Note: the PDK is modified. The flow below ran on IHP SG13G2 with a modified .lib file, in which the cells' delays, pin capacitances and power were randomly rescaled. The results are therefore not those of the original IHP SG13G2. The other PDK files (.lef, .gds, wire RC) are unchanged.

File: config.mk
export PLATFORM = ihp-sg13g2
export DESIGN_NAME = id_ex_pipe_stage
export DESIGN_NICKNAME = d
export VERILOG_FILES = /design/src/rtl/id_ex_pipe_stage.sv
export SDC_FILE = /design/constraint.sdc
export NUM_CORES = 1
export LEC_CHECK = 0
export BUFFER_PORTS_ARGS = -buffer_cell sg13g2_buf_4
export CAP_MARGIN = 0
export CORE_UTILIZATION = 45
export DETAILED_ROUTE_END_ITERATION = 8
export HOLD_SLACK_MARGIN = 0.12
export LIB_FILES = /design/modified/sg13g2_stdcell_typ_1p20V_25C.lib
export PLACE_DENSITY = 0.87
export SYNTH_ARGS = -nofsm -noshare
export SYNTH_HDL_FRONTEND = slang
export SYNTH_SLANG_ARGS = --single-unit
File: constraint.sdc
create_clock -name clk -period 4.24 [get_ports clk]
set_input_delay 0.212 -clock clk [delete_from_list [all_inputs] [get_ports clk]]
set_output_delay 0.212 -clock clk [all_outputs]
set_load 0.005 [all_outputs]
File: src/rtl/id_ex_pipe_stage.sv
// id_ex_pipe_stage: ID->EX pipeline register with stall/flush, precise exception capture and stall counter.
module id_ex_pipe_stage #(
    parameter int DATA_W    = 32,
    parameter int REG_W     = 5,
    parameter int CTRL_W    = 8,
    parameter int CAUSE_W   = 2,
    parameter int INSTR_LEN = 4,
    parameter int CNT_W     = 16
) (
    input  logic               clk,
    input  logic               rst,
    input  logic               in_valid,
    input  logic [DATA_W-1:0]  in_pc_plus4,
    input  logic [DATA_W-1:0]  in_rd1,
    input  logic [DATA_W-1:0]  in_rd2,
    input  logic [DATA_W-1:0]  in_imm,
    input  logic [REG_W-1:0]   in_rs,
    input  logic [REG_W-1:0]   in_rt,
    input  logic [REG_W-1:0]   in_rd,
    input  logic [CTRL_W-1:0]  in_ctrl,
    input  logic               in_exc,
    input  logic [CAUSE_W-1:0] in_cause,
    input  logic               stall,
    input  logic               flush,
    input  logic               exc_ack,
    output logic               out_valid,
    output logic [DATA_W-1:0]  out_pc_plus4,
    output logic [DATA_W-1:0]  out_rd1,
    output logic [DATA_W-1:0]  out_rd2,
    output logic [DATA_W-1:0]  out_imm,
    output logic [REG_W-1:0]   out_rs,
    output logic [REG_W-1:0]   out_rt,
    output logic [REG_W-1:0]   out_rd,
    output logic [CTRL_W-1:0]  out_ctrl,
    output logic [DATA_W-1:0]  epc,
    output logic [CAUSE_W-1:0] cause,
    output logic               exc_pending,
    output logic [CNT_W-1:0]   stall_cnt
);
    typedef enum logic {IDLE, PENDING} state_e;

    state_e             state_q, state_d;
    logic               valid_q, valid_d;
    logic [DATA_W-1:0]  pc_q, pc_d, rd1_q, rd1_d, rd2_q, rd2_d, imm_q, imm_d;
    logic [REG_W-1:0]   rs_q, rs_d, rt_q, rt_d, rd_q, rd_d;
    logic [CTRL_W-1:0]  ctrl_q, ctrl_d;
    logic [DATA_W-1:0]  epc_q, epc_d;
    logic [CAUSE_W-1:0] cause_q, cause_d;
    logic [CNT_W-1:0]   cnt_q, cnt_d;
    logic               load, cap;

    always_comb begin
        load    = !flush && !stall;
        cap     = load && in_valid && in_exc;
        valid_d = valid_q;
        pc_d    = pc_q;
        rd1_d   = rd1_q;
        rd2_d   = rd2_q;
        imm_d   = imm_q;
        rs_d    = rs_q;
        rt_d    = rt_q;
        rd_d    = rd_q;
        ctrl_d  = ctrl_q;
        if (flush) begin
            valid_d = 1'b0;
            pc_d    = '0;
            rd1_d   = '0;
            rd2_d   = '0;
            imm_d   = '0;
            rs_d    = '0;
            rt_d    = '0;
            rd_d    = '0;
            ctrl_d  = '0;
        end else if (load) begin
            // a faulting instruction is squashed so it never reaches EX
            valid_d = in_valid && !in_exc;
            pc_d    = in_pc_plus4;
            rd1_d   = in_rd1;
            rd2_d   = in_rd2;
            imm_d   = in_imm;
            rs_d    = in_rs;
            rt_d    = in_rt;
            rd_d    = in_rd;
            ctrl_d  = (in_valid && !in_exc) ? in_ctrl : '0;
        end
        cnt_d = (stall && !flush && cnt_q != '1) ? cnt_q + CNT_W'(1) : cnt_q;
    end

    always_comb begin
        state_d = state_q;
        epc_d   = epc_q;
        cause_d = cause_q;
        if (cap && (state_q == IDLE || exc_ack)) begin
            state_d = PENDING;
            epc_d   = in_pc_plus4 - DATA_W'(INSTR_LEN);
            cause_d = in_cause;
        end else if (exc_ack) begin
            state_d = IDLE;
        end
    end

    always_ff @(posedge clk or posedge rst) begin
        if (rst) begin
            state_q <= IDLE;
            valid_q <= 1'b0;
            pc_q    <= '0;
            rd1_q   <= '0;
            rd2_q   <= '0;
            imm_q   <= '0;
            rs_q    <= '0;
            rt_q    <= '0;
            rd_q    <= '0;
            ctrl_q  <= '0;
            epc_q   <= '0;
            cause_q <= '0;
            cnt_q   <= '0;
        end else begin
            state_q <= state_d;
            valid_q <= valid_d;
            pc_q    <= pc_d;
            rd1_q   <= rd1_d;
            rd2_q   <= rd2_d;
            imm_q   <= imm_d;
            rs_q    <= rs_d;
            rt_q    <= rt_d;
            rd_q    <= rd_d;
            ctrl_q  <= ctrl_d;
            epc_q   <= epc_d;
            cause_q <= cause_d;
            cnt_q   <= cnt_d;
        end
    end

    assign out_valid    = valid_q;
    assign out_pc_plus4 = pc_q;
    assign out_rd1      = rd1_q;
    assign out_rd2      = rd2_q;
    assign out_imm      = imm_q;
    assign out_rs       = rs_q;
    assign out_rt       = rt_q;
    assign out_rd       = rd_q;
    assign out_ctrl     = ctrl_q;
    assign epc          = epc_q;
    assign cause        = cause_q;
    assign exc_pending  = (state_q == PENDING);
    assign stall_cnt    = cnt_q;
endmodule

File: ihp-sg13g2_excerpts/config.mk
# Excerpt of ihp-sg13g2/config.mk
# The design's config.mk overrides what is set with ?=.
export DONT_USE_CELLS += \
sg13g2_lgcp_1 \
sg13g2_sighold \
sg13g2_slgcp_1 \
sg13g2_dfrbp_2
export MIN_ROUTING_LAYER    ?= Metal2
export MAX_ROUTING_LAYER    ?= Metal5
File: ihp-sg13g2_excerpts/tech.lef
# Excerpt of ihp-sg13g2/lef/sg13g2_tech.lef
LAYER Metal1
  TYPE ROUTING ;
  DIRECTION HORIZONTAL ;
  PITCH 0.42 ;
  WIDTH 0.16 ;
END Metal1
LAYER Metal2
  TYPE ROUTING ;
  DIRECTION VERTICAL ;
  PITCH 0.48 ;
  WIDTH 0.20 ;
END Metal2
LAYER Metal3
  TYPE ROUTING ;
  DIRECTION HORIZONTAL ;
  PITCH 0.42 ;
  WIDTH 0.20 ;
END Metal3
LAYER Metal4
  TYPE ROUTING ;
  DIRECTION VERTICAL ;
  PITCH 0.48 ;
  WIDTH 0.20 ;
END Metal4
LAYER Metal5
  TYPE ROUTING ;
  DIRECTION HORIZONTAL ;
  PITCH 0.42 ;
  WIDTH 0.20 ;
END Metal5
# Excerpt of ihp-sg13g2/lef/sg13g2_stdcell.lef
SITE CoreSite
  CLASS CORE ;
  SIZE 0.48 BY 3.78 ;
END CoreSite
File: ihp-sg13g2_excerpts/setRC.tcl
# Excerpt of ihp-sg13g2/setRC.tcl
# kohm/um and pF/um, for estimates until the routed wires are extracted.
set_layer_rc -layer Metal2 -resistance 2.53519E-03 -capacitance 1.69121E-04
set_layer_rc -layer Metal3 -resistance 1.54329E-03 -capacitance 1.82832E-04
set_layer_rc -layer Metal4 -resistance 6.31424E-04 -capacitance 1.66454E-04
set_layer_rc -layer Metal5 -resistance 6.84051E-04 -capacitance 8.57431E-05
set_wire_rc -signal -resistance 2.07259E-03 -capacitance 1.73072E-04
set_wire_rc -clock -resistance 2.48603E-03 -capacitance 1.44812E-04
File: ihp-sg13g2_excerpts/modified/cells.lib
/* modified .lib: these are not the original PDK's values */
/* Excerpt of the modified library that the flow read. It holds, for a selection of cell families,
   the type with the most instances after synthesis of the first run. Some cells of the worst setup
   path after synthesis of the first run are included. Delay tables are given for some arcs of that
   path, cut to the rows and columns near its slews and loads. Where several tables fit an arc's
   edges, the slowest sets its delay; tables that set no delay on this path are left out. The other
   tables are samples, cut to their first index points. Other cells, attributes and tables are
   omitted. */
/* /design/modified/sg13g2_stdcell_typ_1p20V_25C.lib (modified) */
library (sg13g2_stdcell_typ_1p20V_25C) {
  delay_model : table_lookup;
  capacitive_load_unit (1,pf);
  leakage_power_unit : "1pW";
  time_unit : "1ns";
  voltage_unit : "1V";
  nom_voltage : 1.2;
  power_lut_template (POWER_7x7ds1) {
    variable_1 : input_transition_time;
    variable_2 : total_output_net_capacitance;
  }
  lu_table_template (TIMING_DELAY_7x7ds1) {
    variable_1 : input_net_transition;
    variable_2 : total_output_net_capacitance;
  }
  power_lut_template (passive_POWER_7x1ds1) {
    variable_1 : input_transition_time;
  }
  cell (sg13g2_a21oi_1) {
    area : 9.072;
    cell_leakage_power : 65.2519;
    pin (Y) {
      direction : "output";
      function : "!((A1*A2)+B1)";
      timing () {
        related_pin : "A1";
        timing_sense : negative_unate;
        timing_type : combinational;
        cell_rise (TIMING_DELAY_7x7ds1) {
          index_1 ("0.0186, 0.0966");
          index_2 ("0.001, 0.0234");
          values ( \
            "0.0806855, 0.307369", \
            "0.124954, 0.363199" \
          );
        }
      }
      internal_power () {
        related_pin : "B1";
        rise_power (POWER_7x7ds1) {
          index_1 ("0.0186, 0.0966, 0.174");
          index_2 ("0.001, 0.0234, 0.039");
          values ( \
            "0.00383632, 0.00460174, 0.00453113", \
            "0.00373463, 0.00417602, 0.00425818", \
            "0.00399807, 0.00404506, 0.00414685" \
          );
        }
      }
    }
    pin (A1) {
      direction : "input";
      capacitance : 0.00400851;
    }
    pin (A2) {
      direction : "input";
      capacitance : 0.00405582;
    }
    pin (B1) {
      direction : "input";
      capacitance : 0.00382813;
    }
  }
  cell (sg13g2_and3_1) {
    area : 12.7008;
    pin (X) {
      direction : "output";
      function : "(A*B*C)";
      timing () {
        related_pin : "B";
        timing_sense : positive_unate;
        timing_type : combinational;
        cell_rise (TIMING_DELAY_7x7ds1) {
          index_1 ("0.174, 0.3294, 0.6408");
          index_2 ("0.001, 0.0234");
          values ( \
            "0.161709, 0.244234", \
            "0.197719, 0.283542", \
            "0.248959, 0.342262" \
          );
        }
      }
    }
    pin (A) {
      direction : "input";
      capacitance : 0.00319501;
    }
    pin (B) {
      direction : "input";
      capacitance : 0.00316816;
    }
    pin (C) {
      direction : "input";
      capacitance : 0.00317832;
    }
  }
  cell (sg13g2_and4_1) {
    area : 14.5152;
    cell_leakage_power : 75.9545;
    pin (X) {
      direction : "output";
      function : "(A*B*C*D)";
    }
    pin (A) {
      direction : "input";
      capacitance : 0.00298591;
    }
    pin (B) {
      direction : "input";
      capacitance : 0.0031447;
    }
    pin (C) {
      direction : "input";
      capacitance : 0.0031389;
    }
    pin (D) {
      direction : "input";
      capacitance : 0.00314893;
    }
  }
  cell (sg13g2_buf_1) {
    area : 7.2576;
    cell_leakage_power : 48.5395;
    pin (X) {
      direction : "output";
      function : "A";
      timing () {
        related_pin : "A";
        timing_sense : positive_unate;
        timing_type : combinational;
        cell_rise (TIMING_DELAY_7x7ds1) {
          index_1 ("0.0186, 0.0966, 0.174");
          index_2 ("0.001, 0.0234");
          values ( \
            "0.0501979, 0.116468", \
            "0.083804, 0.15072", \
            "0.104826, 0.172487" \
          );
        }
      }
    }
    pin (A) {
      direction : "input";
      capacitance : 0.00194652;
    }
  }
  cell (sg13g2_dfrbpq_1) {
    area : 48.9888;
    cell_leakage_power : 495.201;
    pin (Q) {
      direction : "output";
      function : "IQ";
      timing () {
        related_pin : "CLK";
        timing_sense : non_unate;
        timing_type : rising_edge;
        cell_rise (TIMING_DELAY_7x7ds1) {
          index_1 ("0.0186, 0.0966, 0.174");
          index_2 ("0.001, 0.0234");
          values ( \
            "0.221963, 0.31461", \
            "0.275314, 0.368777", \
            "0.311764, 0.405055" \
          );
        }
      }
    }
    pin (CLK) {
      direction : "input";
      capacitance : 0.00290816;
      internal_power () {
        rise_power (passive_POWER_7x1ds1) {
          index_1 ("0.0186, 0.0966");
          values ( \
            "0.013919, 0.0134322" \
          );
        }
      }
    }
    pin (D) {
      direction : "input";
      capacitance : 0.0014906;
    }
    pin (RESET_B) {
      direction : "input";
      capacitance : 0.00534099;
    }
    ff (IQ,IQN) {
      clear : "RESET_B'";
      clocked_on : "CLK";
      next_state : "D";
    }
  }
  cell (sg13g2_inv_1) {
    area : 5.4432;
    cell_leakage_power : 56.0728;
    pin (Y) {
      direction : "output";
      function : "!(A)";
      timing () {
        related_pin : "A";
        timing_sense : negative_unate;
        timing_type : combinational;
        cell_rise (TIMING_DELAY_7x7ds1) {
          index_1 ("0.0186, 0.0966, 0.174");
          index_2 ("0.001, 0.0234, 0.039");
          values ( \
            "0.0215929, 0.0891417, 0.134544", \
            "0.0418251, 0.133748, 0.180959", \
            "0.0519323, 0.169082, 0.221799" \
          );
        }
      }
    }
    pin (A) {
      direction : "input";
      capacitance : 0.00275275;
    }
  }
  cell (sg13g2_mux2_1) {
    area : 18.144;
    cell_leakage_power : 110.853;
    pin (X) {
      direction : "output";
      function : "(!S*A0)+(S*A1)";
      timing () {
        related_pin : "S";
        timing_sense : negative_unate;
        timing_type : combinational;
        when : "(A0 * !A1)";
        cell_fall (TIMING_DELAY_7x7ds1) {
          index_1 ("0.0186, 0.0966, 0.174");
          index_2 ("0.001, 0.0234");
          values ( \
            "0.176031, 0.259949", \
            "0.21843, 0.302256", \
            "0.245448, 0.329124" \
          );
        }
      }
    }
    pin (A0) {
      direction : "input";
      capacitance : 0.00255811;
    }
    pin (A1) {
      direction : "input";
      capacitance : 0.00265384;
    }
    pin (S) {
      direction : "input";
      capacitance : 0.00464629;
    }
  }
  cell (sg13g2_nand2_1) {
    area : 7.2576;
    cell_leakage_power : 45.4975;
    pin (Y) {
      direction : "output";
      function : "!(A*B)";
      internal_power () {
        related_pin : "B";
        rise_power (POWER_7x7ds1) {
          index_1 ("0.0186, 0.0966");
          index_2 ("0.001, 0.0234, 0.039");
          values ( \
            "0.0020716, 0.00222829, 0.00220208", \
            "0.00190959, 0.00208372, 0.00208924" \
          );
        }
      }
    }
    pin (A) {
      direction : "input";
      capacitance : 0.00363627;
    }
    pin (B) {
      direction : "input";
      capacitance : 0.00375243;
    }
  }
  cell (sg13g2_nand3_1) {
    area : 9.072;
    pin (Y) {
      direction : "output";
      function : "!(A*B*C)";
      timing () {
        related_pin : "A";
        timing_sense : negative_unate;
        timing_type : combinational;
        cell_fall (TIMING_DELAY_7x7ds1) {
          index_1 ("0.0966, 0.174, 0.3294");
          index_2 ("0.001, 0.0234");
          values ( \
            "0.0770569, 0.24096", \
            "0.0950529, 0.280085", \
            "0.120042, 0.34544" \
          );
        }
      }
    }
    pin (A) {
      direction : "input";
      capacitance : 0.00362851;
    }
    pin (B) {
      direction : "input";
      capacitance : 0.00379196;
    }
    pin (C) {
      direction : "input";
      capacitance : 0.00375375;
    }
  }
  cell (sg13g2_nor2b_2) {
    area : 12.7008;
    pin (Y) {
      direction : "output";
      function : "!(A+!B_N)";
      timing () {
        related_pin : "B_N";
        timing_sense : positive_unate;
        timing_type : combinational;
        cell_rise (TIMING_DELAY_7x7ds1) {
          index_1 ("0.3294, 0.6408");
          index_2 ("0.001, 0.0468, 0.078");
          values ( \
            "0.288023, 0.510098, 0.655136", \
            "0.370595, 0.599917, 0.744982" \
          );
        }
      }
    }
    pin (A) {
      direction : "input";
      capacitance : 0.00669255;
    }
    pin (B_N) {
      direction : "input";
      capacitance : 0.00316295;
    }
  }
  cell (sg13g2_nor3_1) {
    area : 9.072;
    cell_leakage_power : 58.9521;
    pin (Y) {
      direction : "output";
      function : "!(A+B+C)";
    }
    pin (A) {
      direction : "input";
      capacitance : 0.00355296;
    }
    pin (B) {
      direction : "input";
      capacitance : 0.00356627;
    }
    pin (C) {
      direction : "input";
      capacitance : 0.00342054;
    }
  }
  cell (sg13g2_o21ai_1) {
    area : 9.072;
    cell_leakage_power : 68.3856;
    pin (Y) {
      direction : "output";
      function : "!((A1+A2)*B1)";
      timing () {
        related_pin : "A1";
        timing_sense : negative_unate;
        timing_type : combinational;
        cell_rise (TIMING_DELAY_7x7ds1) {
          index_1 ("0.0186, 0.0966, 0.174");
          index_2 ("0.001, 0.0234, 0.039");
          values ( \
            "0.0915729, 0.306369, 0.453448", \
            "0.130627, 0.350764, 0.498231", \
            "0.156021, 0.388758, 0.536765" \
          );
        }
      }
    }
    pin (A1) {
      direction : "input";
      capacitance : 0.00293325;
    }
    pin (A2) {
      direction : "input";
      capacitance : 0.00290632;
    }
    pin (B1) {
      direction : "input";
      capacitance : 0.00279238;
    }
  }
  cell (sg13g2_or2_1) {
    area : 9.072;
    cell_leakage_power : 112.597;
    pin (X) {
      direction : "output";
      function : "(A+B)";
      timing () {
        related_pin : "A";
        timing_sense : positive_unate;
        timing_type : combinational;
        cell_rise (TIMING_DELAY_7x7ds1) {
          index_1 ("0.0186, 0.0966");
          index_2 ("0.001, 0.0234, 0.039");
          values ( \
            "0.0958234, 0.20798, 0.281816", \
            "0.159002, 0.272048, 0.345974" \
          );
        }
      }
    }
    pin (A) {
      direction : "input";
      capacitance : 0.00222187;
    }
    pin (B) {
      direction : "input";
      capacitance : 0.00206741;
    }
  }
  cell (sg13g2_xnor2_1) {
    area : 14.5152;
    cell_leakage_power : 185.029;
    pin (Y) {
      direction : "output";
      function : "!(A^B)";
      timing () {
        related_pin : "A";
        timing_sense : non_unate;
        timing_type : combinational;
        cell_rise (TIMING_DELAY_7x7ds1) {
          index_1 ("0.0186, 0.0966, 0.174");
          index_2 ("0.001, 0.0234");
          values ( \
            "0.0756106, 0.259117", \
            "0.113894, 0.30383", \
            "0.137676, 0.34245" \
          );
        }
      }
    }
    pin (A) {
      direction : "input";
      capacitance : 0.00500339;
    }
    pin (B) {
      direction : "input";
      capacitance : 0.0045286;
    }
  }
}
Results with the modified .lib:
-- After elaboration in Yosys (flattened, before gate mapping)
Cells that the tools add are included.
- flip-flop bits (word level): 203
- input bits: 160
- output and inout port bits: 203
- logic and storage cells: 51
- add/sub/neg operators: 2
- bitwise operators: 1
- multiplexer cells: 21
- reductions and logical operators: 13
- equal/unequal tests: 1
- operators with widths (operator ; count):
    32-bit 2-to-1 mux ; 8
    32-bit by 3-bit subtractor with 32-bit output (second input constant) ; 1
    5-bit 2-to-1 mux ; 6
    8-bit 2-to-1 mux ; 3
    16-bit by 1-bit adder with 16-bit output (second input constant) ; 1
    16-bit != test (second input constant) ; 1
    1-bit logical AND ; 7
    1-bit 2-to-1 mux ; 4
    2-bit nonzero test ; 2
    1-bit zero test ; 3
    1-bit logical OR ; 1
    1-bit NOT ; 1

-- Longest topological paths before layout
Gate-level depths: netlist of the first run.
- depth after elaboration: 6
- mapped depth: 7
- depth with buffers taken out: 5

-- Least setup slack after synthesis of the first run
No wires, ideal clock.
- path type: reg-to-reg
- start point: register cnt_q[3] (netlist: stall_cnt[3])
- end point: register cnt_q[14] (netlist: stall_cnt[14])
- library setup time: 178 ps
- stages on the path, launching flop included: 6
- arrival: 1659 ps
- data required time: 4062 ps
- path buffers: 0
- clock period less this slack: 1836 ps
- slack: 2404 ps
- cells stage by stage: dfrbpq_1 > nand3_1 > nor3_1 > nor2b_2 > and3_1 > mux2_1
- longest elaborated chain between the ends: 2
- elaborated cells on any way between the ends: 3
- classes of those cells: 1 x add/sub; 1 x eq/ne; 1 x reduce/logical
- RTL lines (element ; RTL line ; text):
    from (decl) ; 49 ; logic [CNT_W-1:0] cnt_q, cnt_d;
    from (signal assigned) ; 130 ; cnt_q <= cnt_d;
    branches (longest 2 deep; another with 16-bit by 1-bit adder with 16-bit output) ; n/a ;
Parallel ways; which one is timed is not known.
A chain may end at the register's enable or synchronous reset.

-- Worst setup path after layout of the first run
- start point: register cnt_q[11] (netlist: stall_cnt[11])
- end point: register cnt_q[1] (netlist: stall_cnt[1])
- longest elaborated chain between the ends: 2
- RTL lines (element ; RTL line ; text):
    16-bit != test ; 86 ; cnt_d = (stall && !flush && cnt_q != '1) ? cnt_q + CNT_W'(1) : cnt_q;
    1-bit logical AND ; 86 ;
No other way between the ends.

-- The excerpt's cells in the synthesized netlist of the first run
- instances and area (cell type ; count ; total area (µm²)):
    dfrbpq_1 ; 203 ; 9944.7
    nand2_1 ; 178 ; 1291.9
    a21oi_1 ; 147 ; 1333.6
    buf_1 ; 64 ; 464.5
    o21ai_1 ; 36 ; 326.6
    xnor2_1 ; 27 ; 391.9
    nor3_1 ; 15 ; 136.1
    inv_1 ; 15 ; 81.6
    nand3_1 ; 13 ; 117.9
    mux2_1 ; 8 ; 145.2
    or2_1 ; 6 ; 54.4
    and4_1 ; 2 ; 29.0
    and3_1 ; 1 ; 12.7
    nor2b_2 ; 1 ; 12.7
    other types (16) ; 201 ; 1995.5
    total ; 917 ; 16338.3

-- Cell delays on the worst setup path before layout of the first run
No wires, ideal clock.
- path type: reg-to-reg
- launch clock arrival: 0.0000 ns
- arcs (cell type ; timing arc ; edge in and out ; input slew (ns) ; fanout ; load capacitance (pF) ; arc delay (ns)):
    dfrbpq_1 ; CLK->Q ; rise->rise ; 0.0000 ; 5 ; 0.0212 ; 0.2927
    nand3_1 ; A->Y ; rise->fall ; 0.1345 ; 3 ; 0.0105 ; 0.1597
    nor3_1 ; B->Y ; fall->rise ; 0.1383 ; 5 ; 0.0165 ; 0.4007
    nor2b_2 ; B_N->Y ; rise->rise ; 0.3974 ; 6 ; 0.0221 ; 0.4091
    and3_1 ; B->X ; rise->rise ; 0.2041 ; 2 ; 0.0085 ; 0.1965
    mux2_1 ; S->X ; rise->fall ; 0.0596 ; 1 ; 0.0015 ; 0.2002
- arrival: 1.6588 ns
- data required time: 4.0624 ns
- slack: 2.4036 ns

Results with the modified .lib:
==> impl_results.md, run 1 <==
- Library cells used by synthesis: 30
- Fraction of layout cells with a size suffix above 1: 29.43%
- Drt first pass iters: 4
- Final hold viol count: 0
- Placed cell count: 1331
- Setup bufs post-CTS: 0
- Final setup TNS: 0 ps
- Worst EP required: roughly 4300 ps
- Area of the mapped netlist: 16340 µm²
- Critical path capture point type: flop
- Sink Count: 203
- Fill cells: 1677
- Gr ovfl total: 0
- Wl on Metal2: 21.31 mm
- Drt initial violations: 466
- Max Cap Viol: 0
- Hold/Removal Path Class: input port to flop
- Routability cong.: ~0.58
- Post-CTS resize count: 0
- CP peak stage delay: approximately 540 ps
- Total GRT Usage: 10.60%
- Initial core utilization: 45.48%
- Average wire per standard cell: between 30 and 40 µm
- Clock latency on the worst-skew pair: just under 300 ps
- First-pass GRT wire length: 62.16 mm
- Syn_nets: 1077
- Status: complete, no violations
- P_leak: 847.1 nW
- Wire length on Metal4: 708 µm
- Synth top area cells: dfrbpq_1 (61%), a21oi_1 (8.2%), nand2b_1 (8.2%)
- Fin crit period: 2169 ps
- Vias in the first global route: 8255
- Port bufs: ~360
- Root Buffer: buf_8
- Rows: 50
- Post-place setup slack: 2029 ps
- Initial antenna violation count: 0
- Measured slew at the worst slew-check pin: between 500 and 600 ps
- Syn Area/Cell: 17.82 µm²
- Critical Path AT: 2260 ps
- Largest net degree at the start of global routing: 9
- Reg2Reg Setup Slack: about 2100 ps
- Via count: 7838
- Metal3 wire length: 19.78 mm
- Yosys top cell area share: between 60 and 70%
- Register area share after synthesis: 60.87%
- Nets@finish: 1525
- Fmax: 0.4610 GHz
- Number of H-tree levels: 2
- CP Launch Type: flop
- Vias per cell: 5.738
- Slew Limit Fails: 0
- Setup Skew: 4.925 ps
- CP top delay family: simple AND/OR/NAND/NOR gates
- Slowest CP cell: nor4_1
- Final number of setup-violating endpoints: 0
- Routed WL: 41.80 mm
- Die Height: around 230 µm
- Seq cells post-synth: 203
- TritonCTS clock tree: built
- Gate Count Post-Synth: 917
- Critical-path cell list: and4_1, nand4_1, nor4_1, nor3_1, xor2_1
- Fin crit share: 51.16%
- Max-fanout violation count: 0
- Worst vdd ir: approximately 12 mV
- Setup slack after layout: 2071 ps
- Chip Width: 225.5 µm
- Unrepaired setup endpoints after global routing: false
- CTS buffer count: 31
- Clock buffer depth: 3
- Area growth syn-to-layout: 42.90%
- Yosys warning count: 1
- Core Region: 35930 µm²
- Worst relative slew slack: 76.75%
- Worst Setup Path Type: flop to flop
- CP Max Fanout: 8
- Power density cells: 296.3 nW/µm²
- Worst-path clk slew: 30 ps
- DPL Wire Length: 34.60 mm
- # DRC: 0
- I/O Pins: 363
- TAP cells: 0
- Post-DRT Antenna Nets: 0
- Ant diodes: 0
- Crit path buffers/inverters: 0
- Finished Layout Cells: 1366
- Synth area leader: dfrbpq_1
- Die area: 50870 µm²
==> final timing paths <==
kind,startpoint,cells after the start,endpoint
max,stall_cnt[11],5,stall_cnt[1]
min,in_pc_plus4[2],2,epc[2]
max reg2reg,stall_cnt[11],5,stall_cnt[1]
min reg2reg,epc[5],2,epc[5]
max in group asynchronous,rst,7,out_rd1[5]
min in group asynchronous,rst,2,out_imm[7]
==> cell type report <==
type                            instances  area [µm²]  share of cell area [%]
Clock buffer                           34        1433                   6.139
Sequential cell                       203        9945                   42.59
Multi-Input combinational cell        630        5737                   24.57
Inverter                               15       83.46                  0.3575
Timing Repair Buffer                  484        6149                   26.34
==> cell families after synthesis <==
family | count (synthesis) | synth area share [%]
buffers and inverters | 84 | 4.020
muxes | 8 | 0.8884
and+or+nand+nor | 395 | 20.41
AOI/OAI and AO/OA | 196 | 11.06
xor gates and xnor gates | 31 | 2.754
DFF | 203 | 60.87
==> flip-flops by register name, summed over array words and instances, names as in the netlist, 8 cells and up <==
signal / count
out_imm: 32
stall_cnt: 16
out_rd2: 32
epc: 32
out_pc_plus4: 32
out_ctrl: 8
out_rd1: 32
==> Yosys cell counts <==
cell	instances
nand2_1	178
a21o_1	3
and3_1	1
nand3_1	13
nor2_1	5
nand2b_1	147
buf_8	2
and2_1	1
a22oi_1	10
or3_1	1
buf_2	2
a21oi_1	147
buf_16	1
inv_1	15
or2_1	6
o21ai_1	36
nand4_1	3
xor2_1	4
nor3_1	15
nor4_1	12
xnor2_1	27
buf_1	64
nor4_2	2
nor2b_2	1
nor3_2	1
mux2_1	8
nor2b_1	6
dfrbpq_1	203
and4_1	2
nand2_2	1
==> through the flow <==
stage | hold slack, ps | total power [mW] | util (%) | area (µm²)
CTS | 138.3 | 6.938 | 64.99 | 23350
finish | 153.6 | 6.918 | 64.99 | 23350
detailed placement | 397.0 | 4.363 | 60.95 | 21900
global route | 136.6 | 7.053 | 64.99 | 23350
global placement | 388.6 | 4.347 | 60.95 | 21900
floorplan | 340.0 | 3.820 | - | 16340
==> power breakdown <==
group          internal, mW  switching, mW
combinational         0.530          0.230
clock                  2.04          0.538
sequential             3.51         0.0700
==> cells in the final DEF (no fill, tap or decap) <==
cell type / instances
a21o_1: 3
nor2_1: 5
dlygate4sd3_1: 1
a21oi_1: 147
buf_16: 29
or2_1: 6
buf_4: 362
xnor2_1: 27
nand2_1: 178
buf_8: 5
nor4_2: 2
nor3_1: 15
inv_1: 14
or3_1: 1
nor3_2: 1
a22oi_1: 10
nand3_1: 13
nand2_2: 1
buf_1: 121
and2_1: 1
nor4_1: 12
nand4_1: 3
o21ai_1: 36
nor2b_1: 6
xor2_1: 4
mux2_1: 8
and4_1: 2
nor2b_2: 1
and3_1: 1
dfrbpq_1: 203
nand2b_1: 147
inv_2: 1
==> timing repair <==
action | in CTS | in global routing
endpoints found under the hold margin | 1 | 0
hold buffers | 1 | 0
endpoints found under the setup margin | 0 | 0
==> routing by layer <==
| layer | global-route usage (%) | vias up | part of all wire, % |
|---|---|---|---|
| Metal5 | 0 | - | 0 |
| Metal4 | 0 | 0 | 1.7 |
| Metal3 | 17.58 | 118 | 47 |
| Metal2 | 25.60 | 3643 | 51 |
| Metal1 | - | 4077 | - |
Note: power is estimated with default switching activity, not from simulation.
==> run 2, diff against run 1 <==
==> constraint.sdc (replaced) <==
create_clock -name clk -period 1.8 [get_ports clk]
set_input_delay 0.09 -clock clk [delete_from_list [all_inputs] [get_ports clk]]
set_output_delay 0.09 -clock clk [all_outputs]
set_load 0.005 [all_outputs]
Results with the modified .lib:
==> run 2 against run 1 <==
Compared with the run above: cell count up 13%; combinational power grew to 3.0 times the previous value; largest power group unchanged; via count increased by 18%; die area unchanged; setup slack got worse by 2000 ps.
==> impl_results.md, run 2 (synthesized netlist as in run 1, its figures left out) <==
- Initial antenna violation count: 0
- Unrepaired setup endpoints after global routing: true
- Register share of total power: around half
- Slew Limit Fails: 0
- Ant diodes: 0
- Finished Cell Area: around 26000 µm²
- # DRC: 0
- P_sw: approximately 2.1 mW
- Register area: 9945 µm²
- P_leak: 726.6 nW
- R2r worst-path depth: 6
- Drt first pass iters: 4
- Root Buffer: buf_8
- Total GRT Usage: 12.91%
- Power density cells: around 640 nW/µm²
- Final hold viol count: 0
- Gr ovfl total: 0
- DPL Wire Length: 34.61 mm
- I/O Pins: 363
- Clock buffer depth: 3
- Placed cell count: 1355
- Most common cell after layout, fill and taps aside: buf_4
- Status: complete, no violations
- Die area: roughly 51000 µm²
- Vias in the first global route: 9388
- Area growth syn-to-layout: 59.73%
- DP Area: 22100 µm²
- Final number of setup-violating endpoints: 0
- Setup Skew: 4.447 ps
- Post-place setup slack: -58.49 ps
- Post-layout util: 72.65%
- Routability cong.: slightly below 0.6
- Fin crit period: 1738 ps
- Fill cells: between 1000 and 1500
- TritonCTS clock tree: built
- Core Region: 35930 µm²
- Rows: 50
- Final setup TNS: 0 ps
- Drt initial violations: 563
- Int Pwr: 14.68 mW
- Largest net degree at the start of global routing: 9
- First-pass GRT wire length: 75.31 mm
- Die Height: 225.5 µm
- TAP cells: 0
- Post-DRT Antenna Nets: 0
- Max Cap Viol: 0
- Critical path capture point type: flop
- CTS buffer count: 31
- Area of the multi-input gates: 5782 µm²
- Critical Path AT: 1820 ps
- Worst-path clk slew: 30 ps
- Hold depth: 3
- Via count: 9247
- Slowest CP cell: dlygate4sd3_1
- Port bufs: around 360
- Worst Setup Path Type: input port to flop
- Fin crit share: roughly 97%
- Clock network power share: 36.4%
- Measured slew at the worst slew-check pin: 456.5 ps
- Setup slack after layout: 61.91 ps
- Worst relative slew slack: 81.79%
- Fmax: 0.5753 GHz
- Hold/Removal Path Class: input port to flop
- Fraction of layout cells with a size suffix above 1: 26.91%
- Clock latency on the worst-skew pair: 290 ps
- Finished Layout Cells: between 1500 and 2000
- Average wire per standard cell: 32.77 µm
- Worst EP required: 1880 ps
- CP Launch Type: input port
- Switching Share: 12.59%
- Worst vdd ir: between 10 and 15 mV
- Nets@finish: 1705
- Critical-path cell list: dlygate4sd3_1, buf_4, nor4_2, buf_1, nand4_1, buf_2, nor4_1, xnor2_1, o21ai_1
- Sink Count: just over 200
- Vias per cell: around 6
- Max-fanout violation count: 0
- Initial core utilization: 45.48%
- Most frequent cells in the layout: buf_4 (362), dfrbpq_1 (203), nand2_1 (178)
- Chip Width: 225.5 µm
- CP Max Fanout: 7
- CP peak stage delay: roughly 370 ps
- Number of H-tree levels: 2
- Combinational power share: 13.4%
- Routed WL: between 50 and 60 mm
-- run 2: power by group through the flow --
stage          combinational (mW)  sequential [mW]  clock, mW
4_1_cts                      2.21             8.42       6.13
3_5_place_dp                 1.83             8.47          0
5_1_grt                      2.36             8.45       6.30
6_report                     2.25             8.42       6.12
3_3_place_gp                 1.80             8.46          0
2_1_floorplan               0.509             8.46          0
-- run 2: layer usage --
metal,share of wire (%),global-route usage [%],wire [µm]
Metal2,52,33.29,26320
Metal3,43,19.41,21970
Metal4,4.7,0.4825,2356
Metal5,0.0099,0,5
-- run 2: cell type report --
| type | count | area share [%] |
|---|---|---|
| Clock buffer | 34 | 5.492 |
| Multi-Input combinational cell | 630 | 22.16 |
| Timing Repair Buffer | 664 | 33.91 |
| Inverter | 15 | 0.3337 |
| Sequential cell | 203 | 38.10 |
-- run 2: final timing paths --
check,slack (ps),endpoint,startpoint
min reg2reg,410,epc[5],epc[5]
min in group asynchronous,230,epc[18],rst
max,60,epc[31],in_pc_plus4[18]
max reg2reg,170,stall_cnt[12],stall_cnt[1]
min,120,out_pc_plus4[2],in_pc_plus4[2]
max in group asynchronous,900,out_rd1[15],rst
-- run 2: through the flow --
stage          hold WS, ps  total power [mW]
4_1_cts              121.9             16.76
5_1_grt              126.4             17.11
6_report             119.6             16.79
3_5_place_dp         321.2             10.31
3_3_place_gp         296.8             10.27
2_1_floorplan        218.0             8.974
-- run 2: worst max-delay path, delay by kind of cell --
| kind | cells | cell delay [ps] |
|---|---|---|
| xor+xnor | 1 | 190 |
| buf+inv | 4 | 760 |
| simple gates | 3 | 630 |
| compound gates | 1 | 150 |
-- run 2: what timing repair did --
| action | in CTS | in global routing |
|---|---|---|
| endpoints found under the setup margin | 0 | 17 |
| resized for setup | 0 | 4 |
| hold buffers | 153 | 0 |
| setup buffers | 0 | 4 |
| endpoints found under the hold margin | 174 | 0 |
==> run 3, diff against run 2 <==
--- a/config.mk
+++ b/config.mk
@@ -12,6 +12,7 @@
 export HOLD_SLACK_MARGIN = 0.12
 export LIB_FILES = /design/modified/sg13g2_stdcell_typ_1p20V_25C.lib
 export PLACE_DENSITY = 0.87
+export REMOVE_ABC_BUFFERS = 1
 export SYNTH_ARGS = -nofsm -noshare
 export SYNTH_HDL_FRONTEND = slang
 export SYNTH_SLANG_ARGS = --single-unit
Results with the modified .lib:
==> run 3 against run 2 <==
Compared with the run above: cell count decreased by 0.13%; combinational power up 2%; register-to-register slack worse by 120 ps; clock power is essentially flat; clock skew is 1.0 ps higher; critical path depth unchanged.
==> impl_results.md, run 3 (synthesized netlist as in run 1, its figures left out) <==
- Max-fanout violation count: 0
- Vias per cell: 6.121
- Gr ovfl total: 0
- CP Launch Type: input port
- Final setup TNS: 0 ps
- Fraction of layout cells with a size suffix above 1: 27.33%
- Finished Layout Cells: 1544
- Fin Hold WS: 119.1 ps
- Number of H-tree levels: 2
- Die area: 50870 µm²
- CP top delay family: buffers and inverters
- CP Launch Point: in_pc_plus4[13]
- Worst EP required: 1880 ps
- Area of the multi-input gates: 5835 µm²
- Routed WL: 51.79 mm
- Worst path most repeated cell: buf_1
- Critical path capture point type: flop
- Most frequent cells in the layout: buf_4 (362), dfrbpq_1 (203), nand2_1 (177)
- Ant diodes: 0
- Status: complete, no violations
- Worst vdd ir: ~16 mV
- TAP cells: 0
- Worst r2r src: stall_cnt[5]
- Largest net degree at the start of global routing: 9
- CP peak stage delay: 370 ps
- Final number of setup-violating endpoints: 0
- Clock latency on the worst-skew pair: 280 ps
- Routability cong.: 0.5898
- Post-place setup slack: -21.41 ps
- Setup slack after layout: 30.96 ps
- Total GRT Usage: between 10% and 20%
- R2r worst-path depth: 5
- Worst Setup Path Type: input port to flop
- Fill cells: 1309
- Clock buffer depth: 3
- Nets@finish: 1703
- Placed cell count: roughly 1400
- # DRC: 0
- Finished Cell Area: 26160 µm²
- DPL Wire Length: 34.24 mm
- Critical-path cell list: dlygate4sd3_1, buf_4, nor4_1, buf_1, nand2_2, buf_1, nor3_1, xnor2_1, o21ai_1
- Crit path buffers/inverters: 4
- Drt first pass iters: 5
- TritonCTS clock tree: built
- Measured slew at the worst slew-check pin: 381.6 ps
- Critical Path AT: 1850 ps
- Setup Skew: 5.477 ps
- CTS buffer count: 31
- Slew Limit Fails: 0
- Final hold viol count: 0
- Fmax: 0.5653 GHz
- DP Area: 22060 µm²
- Power Total: 16.81 mW
- Vias in the first global route: 9303
- Chip Width: 225.5 µm
- Die Height: 225.5 µm
- Max Cap Viol: 0
- Most common cell after layout, fill and taps aside: buf_4
- Power density cells: between 600 and 700 nW/µm²
- Area growth syn-to-layout: 60.10%
- Post-DRT Antenna Nets: 0
- Root Buffer: buf_8
- Slowest CP cell: dlygate4sd3_1
- Worst-path clk slew: 30 ps
- Worst relative slew slack: 84.78%
- First-pass GRT wire length: 75.54 mm
- Hold EP: epc[22]
- Post-layout util: 72.81%
- Initial core utilization: 45.48%
- Register area: 9945 µm²
- Core Region: 35930 µm²
- Hold depth: 3
- Hold Crit Start: in_pc_plus4[22]
- Rows: 50
- Sink Count: 203
- P_leak: about 730 nW
- Drt initial violations: 666
- Reg2Reg Setup Slack: 50 ps
- Average wire per standard cell: 33.54 µm
- Via count: roughly 9500
- Port bufs: 362
- Fin crit period: 1769 ps
- I/O Pins: 363
- CP Max Fanout: 6
- Initial antenna violation count: 0
- Hold/Removal Path Class: input port to flop
- Fin crit share: a little over nine tenths
- Critical R2R Capture: stall_cnt[14]
[run 3: cell types whose count changed in the layout (fill, tap and decap cells not counted)]
cell,previous run,this run
buf_1,140,135
a21oi_1,146,147
nor3_2,2,8
nor3_1,14,8
nor4_1,9,8
inv_4,1,0
nand2_1,178,177
inv_1,14,15
a21oi_2,1,0
nor4_2,5,6
dlygate4sd3_1,153,156
nand2_2,1,2
[run 3: worst max-delay path by stage]
| stage | endpoint | cells past startpoint | slack (ps) |
|---|---|---|---|
| after CTS | epc[25] | 7 | 20 |
| final | epc[18] | 9 | 30 |
| after floorplan | cause[0] | 1 | -2640 |
| after global placement | epc[19] | 8 | 80 |
| after detailed placement | epc[25] | 8 | -20 |
| after global routing | stall_cnt[2] | 4 | -70 |
[run 3: tightest hold or removal path, cell delays in order]
cell and delay [ps]:
buf_4 70, xnor2_1 110, o21ai_1 80
[run 3: layer usage]
| metal | wire length (µm) | vias up | global-route usage [%] |
|---|---|---|---|
| Metal4 | 3349 | 0 | 1.060 |
| Metal2 | 26740 | 4580 | 34.01 |
| Metal5 | 0 | - | 0 |
| Metal3 | 21700 | 418 | 18.71 |
| Metal1 | - | 4453 | - |
[run 3: cell type report]
| cell class | instances | share of cell area (%) |
|---|---|---|
| inverter | 15 | 0.3121 |
| sequential | 203 | 38.02 |
| timing repair buffer | 662 | 33.88 |
| clock buffer | 34 | 5.480 |
| multi-input combinational | 630 | 22.31 |
[run 3: power breakdown]
group          internal [mW]  switching, mW  total (mW)
Clock                   4.81           1.28        6.10
Sequential              8.26          0.164        8.43
Combinational           1.62          0.670        2.29
Total                   14.7           2.12        16.8
[run 3: timing repair]
item                                    CTS  global route
hold endpoints to repair                173             0
setup buffers                             0             3
resized for setup                         0            13
endpoints found under the setup margin    0            26
hold buffers                            156             0
